[src/rtl/alu_seq_n.sv]
// alu_seq_n: key-stepped sequential ALU.
// A debounced step key (CLKb) walks a three-state sequence: LOAD_A captures
// operand A and the operation, LOAD_B computes the result against the live
// INPUT bus and holds it, and DONE waits for the next key press.
//
// The next operation can start from DONE in one of two ways:
//   - ACC=0: load A from INPUT.
//   - ACC=1: chain the held result into A.
//
// Ports:
//   CLK50M     in   sole clock (rising edge)
//   RSTb       in   asynchronous active-low reset
//   CLKb       in   debounced step key, level; synchronised internally
//   INPUT      in   N-bit shared operand bus (A in LOAD_A, B in LOAD_B)
//   ALUcontrol in   3-bit operation select, captured together with A
//   ACC        in   accumulate mode, sampled only on the DONE step
//   CLR        in   synchronous clear of sequence state (OPCNT kept)
//   A          out  held A operand
//   Cout       out  held result
//   V/C/Neg/Z  out  held overflow / carry / negative / zero flags
//   STATE      out  00 LOAD_A, 01 LOAD_B, 10 DONE
//   DONE       out  high while in DONE
//   OPCNT      out  CNTW-bit count of completed operations (wraps)
module alu_seq_n #(
  parameter int N    = 8,
  parameter int CNTW = 8
) (
  input  logic            CLK50M,
  input  logic            RSTb,
  input  logic            CLKb,
  input  logic [N-1:0]    INPUT,
  input  logic [2:0]      ALUcontrol,
  input  logic            ACC,
  input  logic            CLR,
  output logic [N-1:0]    A,
  output logic [N-1:0]    Cout,
  output logic            V,
  output logic            C,
  output logic            Neg,
  output logic            Z,
  output logic [1:0]      STATE,
  output logic            DONE,
  output logic [CNTW-1:0] OPCNT
);

  localparam int SW = $clog2(N);

  typedef enum logic [1:0] {
    ST_LOAD_A = 2'b00,
    ST_LOAD_B = 2'b01,
    ST_DONE   = 2'b10
  } state_t;

  state_t state, state_next;

  logic s1, s2, s3;
  logic sync_live, armed;
  logic step;

  logic [N-1:0]    a_reg, cout_reg;
  logic [2:0]      op_reg;
  logic            v_reg, c_reg, neg_reg, z_reg;
  logic [CNTW-1:0] opcnt_reg;

  logic            load_a, load_from_cout, commit;

  logic [N-1:0]    alu_res;
  logic            alu_c, alu_v;
  logic [N:0]      wide;
  logic [SW-1:0]   sh;

  // Key synchroniser and rising-edge detector.
  // This chain also runs during CLR, so a key still held when CLR releases
  // has already been seen and cannot produce a step afterwards.
  // 'armed' requires a genuine low sample of the key after reset before any
  // step is accepted. This stops a key held across reset release from being
  // mistaken for a press.
  always_ff @(posedge CLK50M or negedge RSTb) begin
    if (!RSTb) begin
      s1        <= 1'b0;
      s2        <= 1'b0;
      s3        <= 1'b0;
      sync_live <= 1'b0;
      armed     <= 1'b0;
    end else begin
      s1        <= CLKb;
      s2        <= s1;
      s3        <= s2;
      sync_live <= 1'b1;
      armed     <= armed | (sync_live & ~s1);
    end
  end

  assign step = s2 & ~s3 & armed;

  // Combinational ALU on the held A, the held op and the live INPUT as B.
  // Both shifts use an N+1 bit window so the extra bit holds the last bit
  // shifted out. That bit is zero when the shift amount is zero.
  always_comb begin
    wide    = '0;
    alu_res = '0;
    alu_c   = 1'b0;
    alu_v   = 1'b0;
    sh      = INPUT[SW-1:0];
    case (op_reg)
      3'b000: begin
        wide    = {1'b0, a_reg} + {1'b0, INPUT};
        alu_res = wide[N-1:0];
        alu_c   = wide[N];
        alu_v   = (a_reg[N-1] == INPUT[N-1]) && (alu_res[N-1] != a_reg[N-1]);
      end
      3'b001: begin
        wide    = {1'b0, a_reg} - {1'b0, INPUT};
        alu_res = wide[N-1:0];
        alu_c   = ~wide[N];
        alu_v   = (a_reg[N-1] != INPUT[N-1]) && (alu_res[N-1] != a_reg[N-1]);
      end
      3'b010: alu_res = a_reg & INPUT;
      3'b011: alu_res = a_reg | INPUT;
      3'b100: alu_res = a_reg ^ INPUT;
      3'b101: begin
        wide    = {1'b0, a_reg} << sh;
        alu_res = wide[N-1:0];
        alu_c   = wide[N];
      end
      3'b110: begin
        wide    = {a_reg, 1'b0} >> sh;
        alu_res = wide[N:1];
        alu_c   = wide[0];
      end
      default: alu_res = INPUT;
    endcase
  end

  // State register.
  always_ff @(posedge CLK50M or negedge RSTb) begin
    if (!RSTb) begin
      state <= ST_LOAD_A;
    end else begin
      state <= state_next;
    end
  end

  // Next-state and datapath enables.
  // CLR wins over a coincident step, and that step is dropped.
  // The unused encoding 11 recovers to LOAD_A.
  always_comb begin
    state_next     = state;
    load_a         = 1'b0;
    load_from_cout = 1'b0;
    commit         = 1'b0;
    if (CLR) begin
      state_next = ST_LOAD_A;
    end else if (step) begin
      case (state)
        ST_LOAD_A: begin
          load_a     = 1'b1;
          state_next = ST_LOAD_B;
        end
        ST_LOAD_B: begin
          commit     = 1'b1;
          state_next = ST_DONE;
        end
        ST_DONE: begin
          load_a         = 1'b1;
          load_from_cout = ACC;
          state_next     = ST_LOAD_B;
        end
        default: state_next = ST_LOAD_A;
      endcase
    end
  end

  // Operand, result, flag and completed-operation registers.
  // OPCNT survives CLR; only reset returns it to zero.
  always_ff @(posedge CLK50M or negedge RSTb) begin
    if (!RSTb) begin
      a_reg     <= '0;
      op_reg    <= 3'b000;
      cout_reg  <= '0;
      v_reg     <= 1'b0;
      c_reg     <= 1'b0;
      neg_reg   <= 1'b0;
      z_reg     <= 1'b0;
      opcnt_reg <= '0;
    end else if (CLR) begin
      a_reg    <= '0;
      op_reg   <= 3'b000;
      cout_reg <= '0;
      v_reg    <= 1'b0;
      c_reg    <= 1'b0;
      neg_reg  <= 1'b0;
      z_reg    <= 1'b0;
    end else begin
      if (load_a) begin
        a_reg  <= load_from_cout ? cout_reg : INPUT;
        op_reg <= ALUcontrol;
      end
      if (commit) begin
        cout_reg  <= alu_res;
        v_reg     <= alu_v;
        c_reg     <= alu_c;
        neg_reg   <= alu_res[N-1];
        z_reg     <= (alu_res == '0);
        opcnt_reg <= opcnt_reg + 1'b1;
      end
    end
  end

  assign A     = a_reg;
  assign Cout  = cout_reg;
  assign V     = v_reg;
  assign C     = c_reg;
  assign Neg   = neg_reg;
  assign Z     = z_reg;
  assign STATE = state;
  assign DONE  = (state == ST_DONE);
  assign OPCNT = opcnt_reg;

endmodule

[config.mk]
export PLATFORM = asap7
export DESIGN_NAME = alu_seq_n
export DESIGN_NICKNAME = d
export VERILOG_FILES = /design/src/rtl/alu_seq_n.sv
export SDC_FILE = /design/constraint.sdc
export NUM_CORES = 1
export LEC_CHECK = 0
export BUFFER_PORTS_ARGS = -buffer_cell BUFx2_ASAP7_75t_R
export CORE_ASPECT_RATIO = 2
export CORE_MARGIN = 1
export CORE_UTILIZATION = 35
export CORNER = BC
export DETAILED_ROUTE_END_ITERATION = 10
export PLACE_DENSITY_LB_ADDON = 0.3
export SETUP_SLACK_MARGIN = 2.0
export SLEW_MARGIN = 20
export SYNTH_ARGS = -nofsm -noshare
export SYNTH_HDL_FRONTEND = slang
export SYNTH_SLANG_ARGS = --single-unit
[constraint.sdc]
# times in ps, capacitances in fF
create_clock -name CLK50M -period 270 [get_ports CLK50M]
set_input_delay 54 -clock CLK50M [delete_from_list [all_inputs] [get_ports CLK50M]]
set_output_delay 54 -clock CLK50M [all_outputs]
set_load 0.5 [all_outputs]
* Yosys cells after proc, flatten, opt, wreduce, memory -nomap -nowiden
Index checks and enable logic that the tools add are counted.
Word-level totals: register bits 38, latch bits 0, bits in writable memories 0, memory bits (read-only) 0, output and inout port bits 31, word-level logic and storage cells 82, memories 0
Operators by class: $add $sub $neg 3, multiply operators 0, div/mod/pow operators 0, $lt $le $gt $ge 0, eq/ne operators 12, shifts and indexed selects 2, multiplexer cells 30, bitwise gates (word level) 11, reduce and logical (&&, ||, !) cells 10
Operator list (count):
- $pmux W8 S7 | 1
- $mux W8 | 5
- $mux W1 | 17
- $add A8 B8 Y9 | 1
- $eq A3 B3 Y1 const B | 3
- $shl A8 B3 Y9 | 1
- $shr A9 B3 Y9 | 1
- $sub A8 B8 Y9 | 1
- $add A8 B1 Y8 const B | 1
- $and A8 B8 Y8 | 1
- $logic_not A8 Y1 | 1
- $or A8 B8 Y8 | 1
- $xor A8 B8 Y8 | 1
- $eq A3 B2 Y1 const B | 2
- $mux W3 | 2
- $reduce_bool A2 Y1 | 3
- $mux W2 | 2
- $not A1 Y1 | 4
- $pmux W1 S4 | 1
- $pmux W2 S2 | 1
- $and A1 B1 Y1 | 3
- $eq A3 B1 Y1 const B | 1
- $logic_not A3 Y1 | 1
- $ne A1 B1 Y1 | 3
- 9 further kinds | 10

* Depth between registers and ports, before layout
Gate-level depths: netlist of run 1.
depth in word-level cells 8, depth in mapped cells 12, mapped depth without buffers 11

* Least setup slack after synthesis of run 1
OpenSTA, ideal clock, no wires.
path kind input to register, from input port INPUT[0], to register z_reg (netlist: Z), library setup time 15.1 ps, arrival 272.1 ps, slack -17.2 ps, cell stages on the path 12, path buffers 2, cells stage by stage BUFx3 > BUFx3 > AND2x2 > FAx1 > INVx1 > MAJx2 > AO221x1 > NAND2x1 > XNOR2x2 > AO211x2 > OR5x1 > OAI21x1
Between the ends: word-level cells in the longest chain between the ends 5
RTL lines:
- from (decl) | line 31 | input logic [N-1:0] INPUT,
- $sub A8 B8 Y9, or another cell as far along | line 113 | wide = {1'b0, a_reg} - {1'b0, INPUT};
- $pmux W8 S7 * | line 105 | case (op_reg)
- $logic_not A8 Y1 * | line 204 | z_reg <= (alu_res == '0);
- $mux W1 * | line 199 | if (commit) begin
- $mux W1 * | line 186 | end else if (CLR) begin
- to (signal assigned) | line 204
- to (decl) | line 62 | logic v_reg, c_reg, neg_reg, z_reg;
Every way passes the cells marked *; elsewhere a longest branch is shown, timed or not. The select of a mux whose other input is x is not followed. A chain may end at the register's enable or synchronous reset.

* Worst setup path after layout of run 1
from register a_reg[0] (netlist: A[0]), to register z_reg (netlist: Z)
Between the ends: word-level cells in the longest chain between the ends 5
RTL lines:
- from (decl) | line 60 | logic [N-1:0] a_reg, cout_reg;
- from (signal assigned) | line 196 | a_reg <= load_from_cout ? cout_reg : INPUT;
- $sub A8 B8 Y9, or another cell as far along | line 113
- $pmux W8 S7 * | line 105
- $logic_not A8 Y1 * | line 204
- $mux W1 * | line 199
- $mux W1 * | line 186
Marks and branches as above.

==> results of run 1 <==
-- critical path, delay by kind of cell (launching register included) --
kind / cells / cell delay (ps)
buffers and inverters: 2 / 26
XOR/XNOR: 1 / 27
AND/OR/NAND/NOR: 3 / 63
flip-flops: 1 / 51
AO/OA/AOI/OAI: 3 / 52
adder cells (fa/ha/maj): 2 / 41
-- metal layers --
metal  vias up  global-route usage (%)  routed length [µm]
M7           -                       0                   0
M6           0                       0                   0
M5           0                    3.90                  84
M4          65                    1.08                  88
M3         281                    21.5                 893
M2        2576                    15.0                 429
M1        1744                       -                   -
-- placed cells by master (no fill, tap or decap), types with 3 or more instances in the layout --
cell         instances
OAI21x1              6
TIEHIx1             38
OR5x1                3
OA22x2               5
BUFx6f               5
AOI22x1              4
AO32x1               4
INVx2                5
AND2x2              22
AND4x1               3
XNOR2x2             13
AOI211x1             5
OR4x1               10
OR3x1               28
MAJx2               10
NOR2x1              17
DFFASRHQNx1         37
OAI22x1             16
OA211x2             20
BUFx4                5
AND3x1              15
AO22x1               5
AO221x1              7
INVx1               48
BUFx2               47
NAND2x1             30
XOR2x2               4
BUFx3               55
AO21x1              37
OA21x2              25
OR2x2               10
-- stage by stage --
stage                     setup WS [ps]  cell area [µm²]  power (mW)  instances
after CTS                         -2.43             66.1       0.598        685
after floorplan                   -3.65             56.3       0.389        483
after detailed placement          -15.4             65.1       0.460        675
after global placement            -14.0             65.1       0.459        675
final                             -5.68             66.2       0.597        686
after global routing              -11.0             66.2       0.616        686
-- final cells by class --
cell class | count | area, µm² | area share [%]
sequential | 37 | 14.0 | 21.2
clock inverter | 1 | 0.0729 | 0.110
tap | 128 | 3.73 | 5.64
multi-input combinational | 314 | 34.5 | 52.1
timing repair buffer | 106 | 8.89 | 13.4
inverter | 55 | 2.55 | 3.85
clock buffer | 7 | 0.758 | 1.15
tie | 38 | 1.66 | 2.51
-- logic make-up after synthesis --
kind of cell	Yosys count	share of synthesized area [%]
AOI/OAI and AO/OA	143	31.5
and+or+nand+nor	140	23.1
buffers and inverters	94	10.6
DFF	37	25.9
xor gates and xnor gates	19	5.67
adders and majority gates	12	3.17
other	1	0.0806
-- worst paths after layout --
| check | cells after the start | slack [ps] | startpoint | end |
|---|---|---|---|---|
| setup reg to reg | 11 | -6 | A[0] | Z |
| max in group asynchronous | 1 | 211 | RSTb | armed |
| hold / removal | 1 | 10 | CLKb | s1 |
| setup / recovery | 11 | -6 | A[0] | Z |
| hold reg to reg | 1 | 35 | sync_live | armed |
| min in group asynchronous | 1 | 30 | RSTb | OPCNT[0] |
-- report_power, final --
part           switching (mW)  leakage (nW)  internal, mW
logic                   0.137          34.5         0.145
clock network          0.0688         0.625        0.0675
registers              0.0160          4.00         0.163
==> results.txt, run 1 <==
----------------------------------------------------
[Floorplanning]
  CORE AREA ... 151 µm²
  Top-level port count ... 47
  Die width ... 10.8 µm
  Initial core utilization ... 35.9%
  Total number of placement rows ... 64
  Die ar. ... 212 µm²
  Die span in y ... 19.6 µm

[Placement]
  Estimated wirelength of the detail-placed design ... 1220 µm
  I/O Buffers ... 46
  Placer congestion estimate ... 0.612

[Global route]
  Combined global-route utilization of all metal layers ... 8.75%
  Total grt overflow ... 0
  Via count of the first global-routing pass ... 4,510
  Largest net degree at the start of global routing ... 38
  Global-route wire length before repair ... 2310 µm

[Route]
  Starting DRC count in detailed routing ... 101
  Antenna Violating Nets Remaining ... 0
  Total via count in the routed design ... 4,666
  Number of vias per cell after detailed routing ... 6.80
  Post-detailed-routing wire length ... 1500 µm
  WL per Instance ... 2.18 µm
  Residual DRC count ... 0
  Initial DRT Pass Iterations ... 4

[Power and ir drop]
  Power per cell area ... 9020 nW/µm²
  Peak supply drop ... 2.23 mV
  Total leakage power ... 39.2 nW

[Critical path]
  CP cell instances ... INVx1 > AND2x4 > FAx1 > INVx1 > MAJx2 > AO221x1 > NAND2x1 > XNOR2x2 > AO211x2 > OR5x1 > OAI21x1
  Nature of the critical path endpoint ... register
  Critical-path maximum fanout ... 4
  Cell with the most instances on the worst path ... INVx1
  Data arrival time of the critical path ... 304 ps
  Slowest cell on the critical path ... DFFASRHQNx1
  Critical path data required time ... 299 ps
  Class of the most critical setup path ... reg -> reg
  Startpoint kind of the worst setup timing path ... register
  Delay of the slowest cell on the worst path ... 51 ps

[Logic synthesis]
  Synthesized instance count ... 446
  Largest area contributor in the synthesized netlist ... DFFASRHQNx1
  Number of synthesized register bits ... 37
  Area fraction of the dominant cell type after synthesis ... 25.9%
  Most repeated cell in the gate-level netlist after synthesis ... INVx1
  Leading cell types by total area after synthesis ... DFFASRHQNx1 26%, AO21x1 6.0%, NAND2x1 4.8%
  Top cells by count, synth ... 48 x INVx1, 37 x AO21x1, 37 x DFFASRHQNx1
  Count of synthesis-stage warnings from yosys ... 1
  Per-instance average area after synthesis ... 0.122 µm²
  Sequential fraction of the synthesis area ... 25.9%
  Synthesized area ... 54.3 µm²
  Fraction of synthesis flops using an asynchronous set or reset pin ... 100%
  Number of distinct library cells after synthesis ... 42
  Ys flop type ... DFFASRHQNx1

[Timing]
  Min setup slack post-route ... -5.68 ps
  Hold slack final ... 10.4 ps
  Setup TNS ... -5.68 ps
  Final period utilization ... 102%
  Total setup violations reported at the end of the flow ... 1
  Final Hold Viols ... 0
  Worst Clk Skew ... 2.45 ps
  Achievable frequency ... 3630 MHz
  RSZ-0062 raised after global routing ... yes
  Final count of pins violating max slew ... 0
  Normalized max-slew margin ... 60.2%
  Minimum clock period ... 276 ps
  Worst Tran Pin Value ... 127 ps

[Status]
  Violated checks ... setup timing
  Run status ... finished, violations left

[Final layout]
  Antenna cell count ... 0
  Share of the core filled with cells in the final layout ... 43.8%
  Net count reported at finish ... 575
  Number of fill cells in the layout ... 816
  Layout overhead on the synthesized area ... 22.0%
  Fraction of final layout cells with drive strength greater than 1 ... 42.7%

[Clock tree]
  Root buf cell ... BUFx4
  Clock insertion delay at the later pin of the skew report ... 42 ps
  CTS-repair resized insts ... 0
  Reg clk slew, reported paths ... 17 ps
  Max H-tree Level ... 2
  Buffer depth of the longest clock path ... 2
  Number of post-CTS setup repair buffers ... 2
  Clock sink count ... 37
  Number of buffers added by the clock tree synthesis step ... 5
  Count of hold-fix buffers inserted at cts ... 0
  Clock tree from TritonCTS ... done

[Job]
  Number of max-cap violations ... 0

[Worst hold path]
  Worst Hold Class ... in -> reg

----------------------------------------------------
Note: power is estimated with default switching activity, not from simulation.
==> run 2: changes to the inputs <==
PLACE_DENSITY = 0.57   (was not set)
PLACE_DENSITY_LB_ADDON = not set   (was 0.3)
==> results.txt, run 2 (synthesis results as in run 1) <==
----------------------------------------------------
[Status]
  Run status ... finished, final reports clean

[Placement]
  Placer congestion estimate ... 0.614 (+0.26%)
  Dpl ws ... -11.8 ps (+3.55 ps)
  Estimated wirelength of the detail-placed design ... 1290 µm (+5.6%)
  I/O Buffers ... 46 (unchanged)

[Floorplanning]
  Die span in y ... 19.6 µm (unchanged)
  Total number of placement rows ... 64 (unchanged)
  CORE AREA ... 151 µm² (unchanged)
  Die width ... 10.8 µm (unchanged)
  Initial core utilization ... 35.9% (unchanged)
  Top-level port count ... 47 (unchanged)
  Die ar. ... 212 µm² (unchanged)

[Worst hold path]
  Worst Hold Class ... in -> reg
  Hold Crit Depth ... 1 (unchanged)

[Clock tree]
  Number of buffers added by the clock tree synthesis step ... 5 (unchanged)
  Clock tree from TritonCTS ... done
  Max H-tree Level ... 2 (unchanged)
  Clock insertion delay at the later pin of the skew report ... 43 ps (about the same)
  Buffer depth of the longest clock path ... 2 (unchanged)
  Root buf cell ... BUFx4
  Reg clk slew, reported paths ... 19 ps (+2 ps)
  Clock sink count ... 37 (unchanged)

[Timing]
  Min setup slack post-route ... 3.33 ps (+9.01 ps)
  Worst Tran Pin Value ... 131 ps (+3.57 ps)
  Achievable frequency ... 3750 MHz (+3.4%)
  Final count of pins violating max slew ... 0 (unchanged)
  Total setup violations reported at the end of the flow ... 0 (-1)
  Final period utilization ... 98.8% (-3.3 points)
  Final Hold Viols ... 0 (unchanged)
  RSZ-0062 raised after global routing ... yes
  Normalized max-slew margin ... 59.1% (-1.1 points)
  Minimum clock period ... 267 ps (-9.01 ps)
  Worst Clk Skew ... 2.78 ps (+0.329 ps)

[Route]
  Initial DRT Pass Iterations ... 4 (unchanged)
  Antenna Violating Nets Remaining ... 0 (unchanged)
  Starting DRC count in detailed routing ... 65 (-36%)
  Number of vias per cell after detailed routing ... 6.76 (-0.60%)
  Total via count in the routed design ... 4,611 (-1.2%)
  WL per Instance ... 2.29 µm (+4.8%)
  M2 Wirelength ... 434 µm (+1.2%)
  M4 wire length ... 87 µm (-1.1%)
  Residual DRC count ... 0 (unchanged)
  Post-detailed-routing wire length ... 1560 µm (+4.2%)
  Routed length on M3 ... 952 µm (+6.6%)

[Global route]
  Total grt overflow ... 0 (unchanged)
  Combined global-route utilization of all metal layers ... 9.03% (+0.28 points)
  Via count of the first global-routing pass ... 4,460 (-1.1%)
  Global-route wire length before repair ... 2330 µm (+1.1%)
  Largest net degree at the start of global routing ... 38 (unchanged)

[Critical path]
  Worst r2r path cells ... 11 (unchanged)
  Nature of the critical path endpoint ... register
  Data arrival time of the critical path ... 298 ps (-6 ps)
  Class of the most critical setup path ... reg -> reg
  Startpoint kind of the worst setup timing path ... register
  Critical-path maximum fanout ... 3 (-1)
  Critical path data required time ... 301 ps (+3 ps)

[Power and ir drop]
  Peak supply drop ... 2.21 mV (-0.77%)
  Total leakage power ... 39.1 nW (-0.10%)
  Power per cell area ... 9200 nW/µm² (+2.0%)

[Final layout]
  Antenna cell count ... 0 (unchanged)
  Commonest cells after routing, fill and taps aside ... 50 x BUFx3, 48 x INVx1, 46 x BUFx2
  Most common cell after layout, fill and taps aside ... BUFx3
  Number of fill cells in the layout ... 844 (+3.4%)
  Net count reported at finish ... 571 (-0.70%)
  Layout overhead on the synthesized area ... 21.6%
  Share of the core filled with cells in the final layout ... 43.6% (-0.15 points)
  Fraction of final layout cells with drive strength greater than 1 ... 42.2% (-0.41 points)

[Job]
  Number of max-cap violations ... 0 (unchanged)

----------------------------------------------------
[run 2: power breakdown]
part | leakage (nW) | switching [mW] | internal [mW] | total (mW)
Clock | 0.707 | 0.0744 | 0.0731 | 0.148
Sequential | 4.00 | 0.0158 | 0.163 | 0.178
Combinational | 34.4 | 0.138 | 0.143 | 0.281
[run 2: layer usage]
metal	part of all wire (%)	vias up	GRT usage [%]
M1	-	1737	-
M2	28	2550	14.7
M3	61	260	22.8
M4	5.6	64	1.30
M5	5.5	0	3.86
M6	0	0	0
M7	0	-	0
[run 2: layout make-up]
type | instances | area, µm² | share of cell area [%]
multi-input combinational | 314 | 34.5 | 52.3
inverter | 55 | 2.55 | 3.87
clock buffer | 6 | 0.744 | 1.13
tap | 128 | 3.73 | 5.66
tie | 38 | 1.66 | 2.52
timing repair buffer | 102 | 8.60 | 13.0
sequential | 37 | 14.0 | 21.3
clock inverter | 2 | 0.146 | 0.221
[run 2: through the flow]
step	power (mW)	instances	instance area (µm²)	setup TNS, ps	hold WS [ps]
floorplan	0.389	483	56.3	-3.65	34.1
global placement	0.459	671	64.8	-17.5	35.6
detailed placement	0.460	671	64.8	-21.9	35.8
CTS	0.608	680	65.8	0	8.31
global route	0.625	682	66.0	-3.69	7.45
finish	0.607	682	66.0	0	9.85
[run 2: path summary, 6_finish.rpt]
path	slack, ps	from	end
max	3	A[0]	Z
min	10	CLKb	s1
max reg2reg	3	A[0]	Z
min reg2reg	36	sync_live	armed
max in group asynchronous	211	RSTb	OPCNT[6]
min in group asynchronous	28	RSTb	V
[run 2: worst max-delay path, stage by stage (launching register included)]
cell	delay, ps
DFFASRHQNx1	48
INVx1	13
AND2x4	18
FAx1	15
INVx1	13
MAJx2	26
AO221x1	24
NAND2x1	13
XNOR2x2	27
AO211x2	19
OR5x1	28
OAI21x1	9
[run 2: repair_timing]
| item | in CTS | in global routing |
|---|---|---|
| setup endpoints to repair | 1 | 1 |
| setup buffers | 1 | 2 |
| hold buffers | 0 | 0 |
| gates cloned | 0 | 0 |
| hold endpoints to repair | 0 | 0 |
| pin swaps | 0 | 6 |
| gates resized for setup | 0 | 0 |
==> run 3: changes to the inputs <==
CORE_UTILIZATION = 54   (was 35)
PLACE_DENSITY = 0.8   (was 0.57)
==> results.txt, run 3 (synthesis results as in run 1) <==
----------------------------------------------------
[Floorplanning]
  Top-level port count ... 47 (unchanged)
  Die span in y ... 16.2 µm (-18%)
  CORE AREA ... 98.6 µm² (-35%)
  Die width ... 9.09 µm (-16%)
  Die ar. ... 147 µm² (-31%)
  Initial core utilization ... 55.0% (+19 points)
  Total number of placement rows ... 52 (-19%)

[Clock tree]
  CTS-repair resized insts ... 0 (unchanged)
  Clock insertion delay at the later pin of the skew report ... 42 ps (about the same)
  Clock sink count ... 37 (unchanged)
  Count of hold-fix buffers inserted at cts ... 0 (unchanged)
  Clock tree from TritonCTS ... done
  Root buf cell ... BUFx4
  Number of buffers added by the clock tree synthesis step ... 5 (unchanged)
  Buffer depth of the longest clock path ... 2 (unchanged)
  Max H-tree Level ... 2 (unchanged)
  Reg clk slew, reported paths ... 18 ps (about the same)

[Timing]
  RSZ-0062 raised after global routing ... yes
  Worst Tran Pin Value ... 123 ps (-7.77 ps)
  Minimum clock period ... 266 ps (-0.822 ps)
  Total setup violations reported at the end of the flow ... 0 (unchanged)
  Hold slack final ... 9.38 ps (-0.469 ps)
  Setup TNS ... 0 ps (unchanged)
  Final period utilization ... 98.5% (-0.30 points)
  Achievable frequency ... 3760 MHz (+0.31%)
  Final Hold Viols ... 0 (unchanged)
  Worst Clk Skew ... 2.73 ps (-0.0458 ps)
  Final count of pins violating max slew ... 0 (unchanged)
  Normalized max-slew margin ... 61.5% (+2.4 points)

[Placement]
  Placed cell count ... 637 (-5.1%)
  Estimated wirelength of the detail-placed design ... 984 µm (-24%)
  I/O Buffers ... 46 (unchanged)
  Post-DP Area ... 63.2 µm² (-2.5%)
  Placer congestion estimate ... 0.589 (-4.0%)

[Route]
  Number of vias per cell after detailed routing ... 7.08 (+4.7%)
  Initial DRT Pass Iterations ... 4 (unchanged)
  Starting DRC count in detailed routing ... 128 (+97%)
  Total via count in the routed design ... 4,585 (-0.56%)
  Antenna Violating Nets Remaining ... 0 (unchanged)
  Residual DRC count ... 0 (unchanged)
  Post-detailed-routing wire length ... 1250 µm (-20%)
  WL per Instance ... 1.93 µm (-16%)

[Critical path]
  Worst R2R End ... Z
  Data arrival time of the critical path ... 294 ps (-4 ps)
  Class of the most critical setup path ... reg -> reg
  Startpoint kind of the worst setup timing path ... register
  Critical path data required time ... 298 ps (-3 ps)
  Worst r2r path cells ... 11 (unchanged)
  Startpoint of the lowest-slack register-to-register path ... A[0]
  Nature of the critical path endpoint ... register
  Register-to-Register Setup Slack ... 4 ps (about the same)
  Critical-path maximum fanout ... 3 (unchanged)

[Final layout]
  Finished layout cell area ... 64.2 µm² (-2.7%)
  Net count reported at finish ... 561 (-1.8%)
  Share of the core filled with cells in the final layout ... 65.1% (+21 points)
  Final Non-Filler Cells ... 648 (-5.0%)
  Layout overhead on the synthesized area ... 18.3%
  Antenna cell count ... 0 (unchanged)
  Fraction of final layout cells with drive strength greater than 1 ... 41.2% (-1.1 points)
  Most common cell after layout, fill and taps aside ... INVx1
  Commonest cells after routing, fill and taps aside ... 48 x INVx1, 47 x BUFx2, 41 x BUFx3

[Power and ir drop]
  Portion of total power attributed to the clock network ... 22.2% (-2.1 points)
  Seq pwr share ... 30.8% (+1.4 points)
  Total leakage power ... 37.8 nW (-3.4%)
  Internal ... 0.355 mW (-6.3%)
  Switching power summed over all nets ... 0.221 mW (-2.9%)
  Gate power share ... 47.1% (+0.8 points)
  Power per cell area ... 8970 nW/µm² (-2.5%)
  Proportion of total power due to net switching ... 38.4% (+0.84 points)
  Peak supply drop ... 2.98 mV (+35%)

[Job]
  Number of max-cap violations ... 0 (unchanged)

[Worst hold path]
  Min-Delay Endpoint ... s1
  Worst Hold Class ... in -> reg
  HP Start ... CLKb
  Hold Crit Depth ... 1 (unchanged)

[Global route]
  Total grt overflow ... 0 (unchanged)
  Global-route wire length before repair ... 1980 µm (-15%)
  Combined global-route utilization of all metal layers ... 10.6% (+1.6 points)
  Via count of the first global-routing pass ... 4,174 (-6.4%)
  Largest net degree at the start of global routing ... 38 (unchanged)

[Status]
  Run status ... finished, final reports clean

----------------------------------------------------
[run 3: cell types whose count changed in the layout (fill, tap and decap cells not counted)]
cell	delta
BUFx2	+1
BUFx12	-1
BUFx6f	-1
INVx5	+1
INVx3	-1
BUFx3	-9
[run 3: final cells by class]
cell class | count | area (µm²)
clock inverter | 2 | 0.175
clock buffer | 6 | 0.583
sequential | 37 | 14.0
timing repair buffer | 92 | 7.67
inverter | 55 | 2.55
tap | 104 | 3.03
fill | 556 | 34.4
tie | 38 | 1.66
multi-input combinational | 314 | 34.5
[run 3: what timing repair did]
action,CTS,global route
setup buffers,1,2
pin swaps,8,7
setup endpoints to repair,1,1
hold endpoints to repair,0,0
[run 3: power by group through the flow]
stage          logic [mW]  registers, mW  clock network [mW]
6_report            0.271          0.177               0.128
5_1_grt             0.281          0.178               0.134
3_5_place_dp        0.267          0.181                   0
4_1_cts             0.268          0.177               0.128
3_3_place_gp        0.266          0.181                   0
2_1_floorplan       0.211          0.177                   0
[run 3: worst max-delay path, stage by stage, from the launching register on]
cell	delay, ps
DFFASRHQNx1	51
INVx1	14
AND2x4	19
FAx1	15
INVx1	12
MAJx2	23
AO221x1	23
NAND2x1	12
XNOR2x2	26
AO211x2	18
OR5x1	28
OAI21x1	9
[run 3: worst max-delay path by stage]
| stage | end | slack, ps | cells after the start | start |
|---|---|---|---|---|
| floorplan | Z | -4 | 12 | INPUT[0] |
| finish | Z | 4 | 11 | A[0] |
| global placement | Z | -10 | 11 | INPUT[0] |
| detailed placement | Z | -11 | 11 | INPUT[0] |
| CTS | Z | 2 | 11 | A[0] |
| global route | Z | -0.2 | 11 | A[0] |
[run 3: per-stage QoR]
step	setup slack, ps	total power [mW]
floorplan	-3.65	0.389
global placement	-10.1	0.447
detailed placement	-11.3	0.448
CTS	2.29	0.574
global route	-0.226	0.594
finish	4.15	0.576
[run 3: per-layer routing]
metal	up-vias	part of all wire, %	track usage (%)	wire length, µm
M1	1717	-	-	-
M7	-	0	0	0
M5	0	3.4	2.93	42
M2	2475	30	22.7	378
M6	0	0	0	0
M4	48	11	2.09	132
M3	345	56	23.5	694
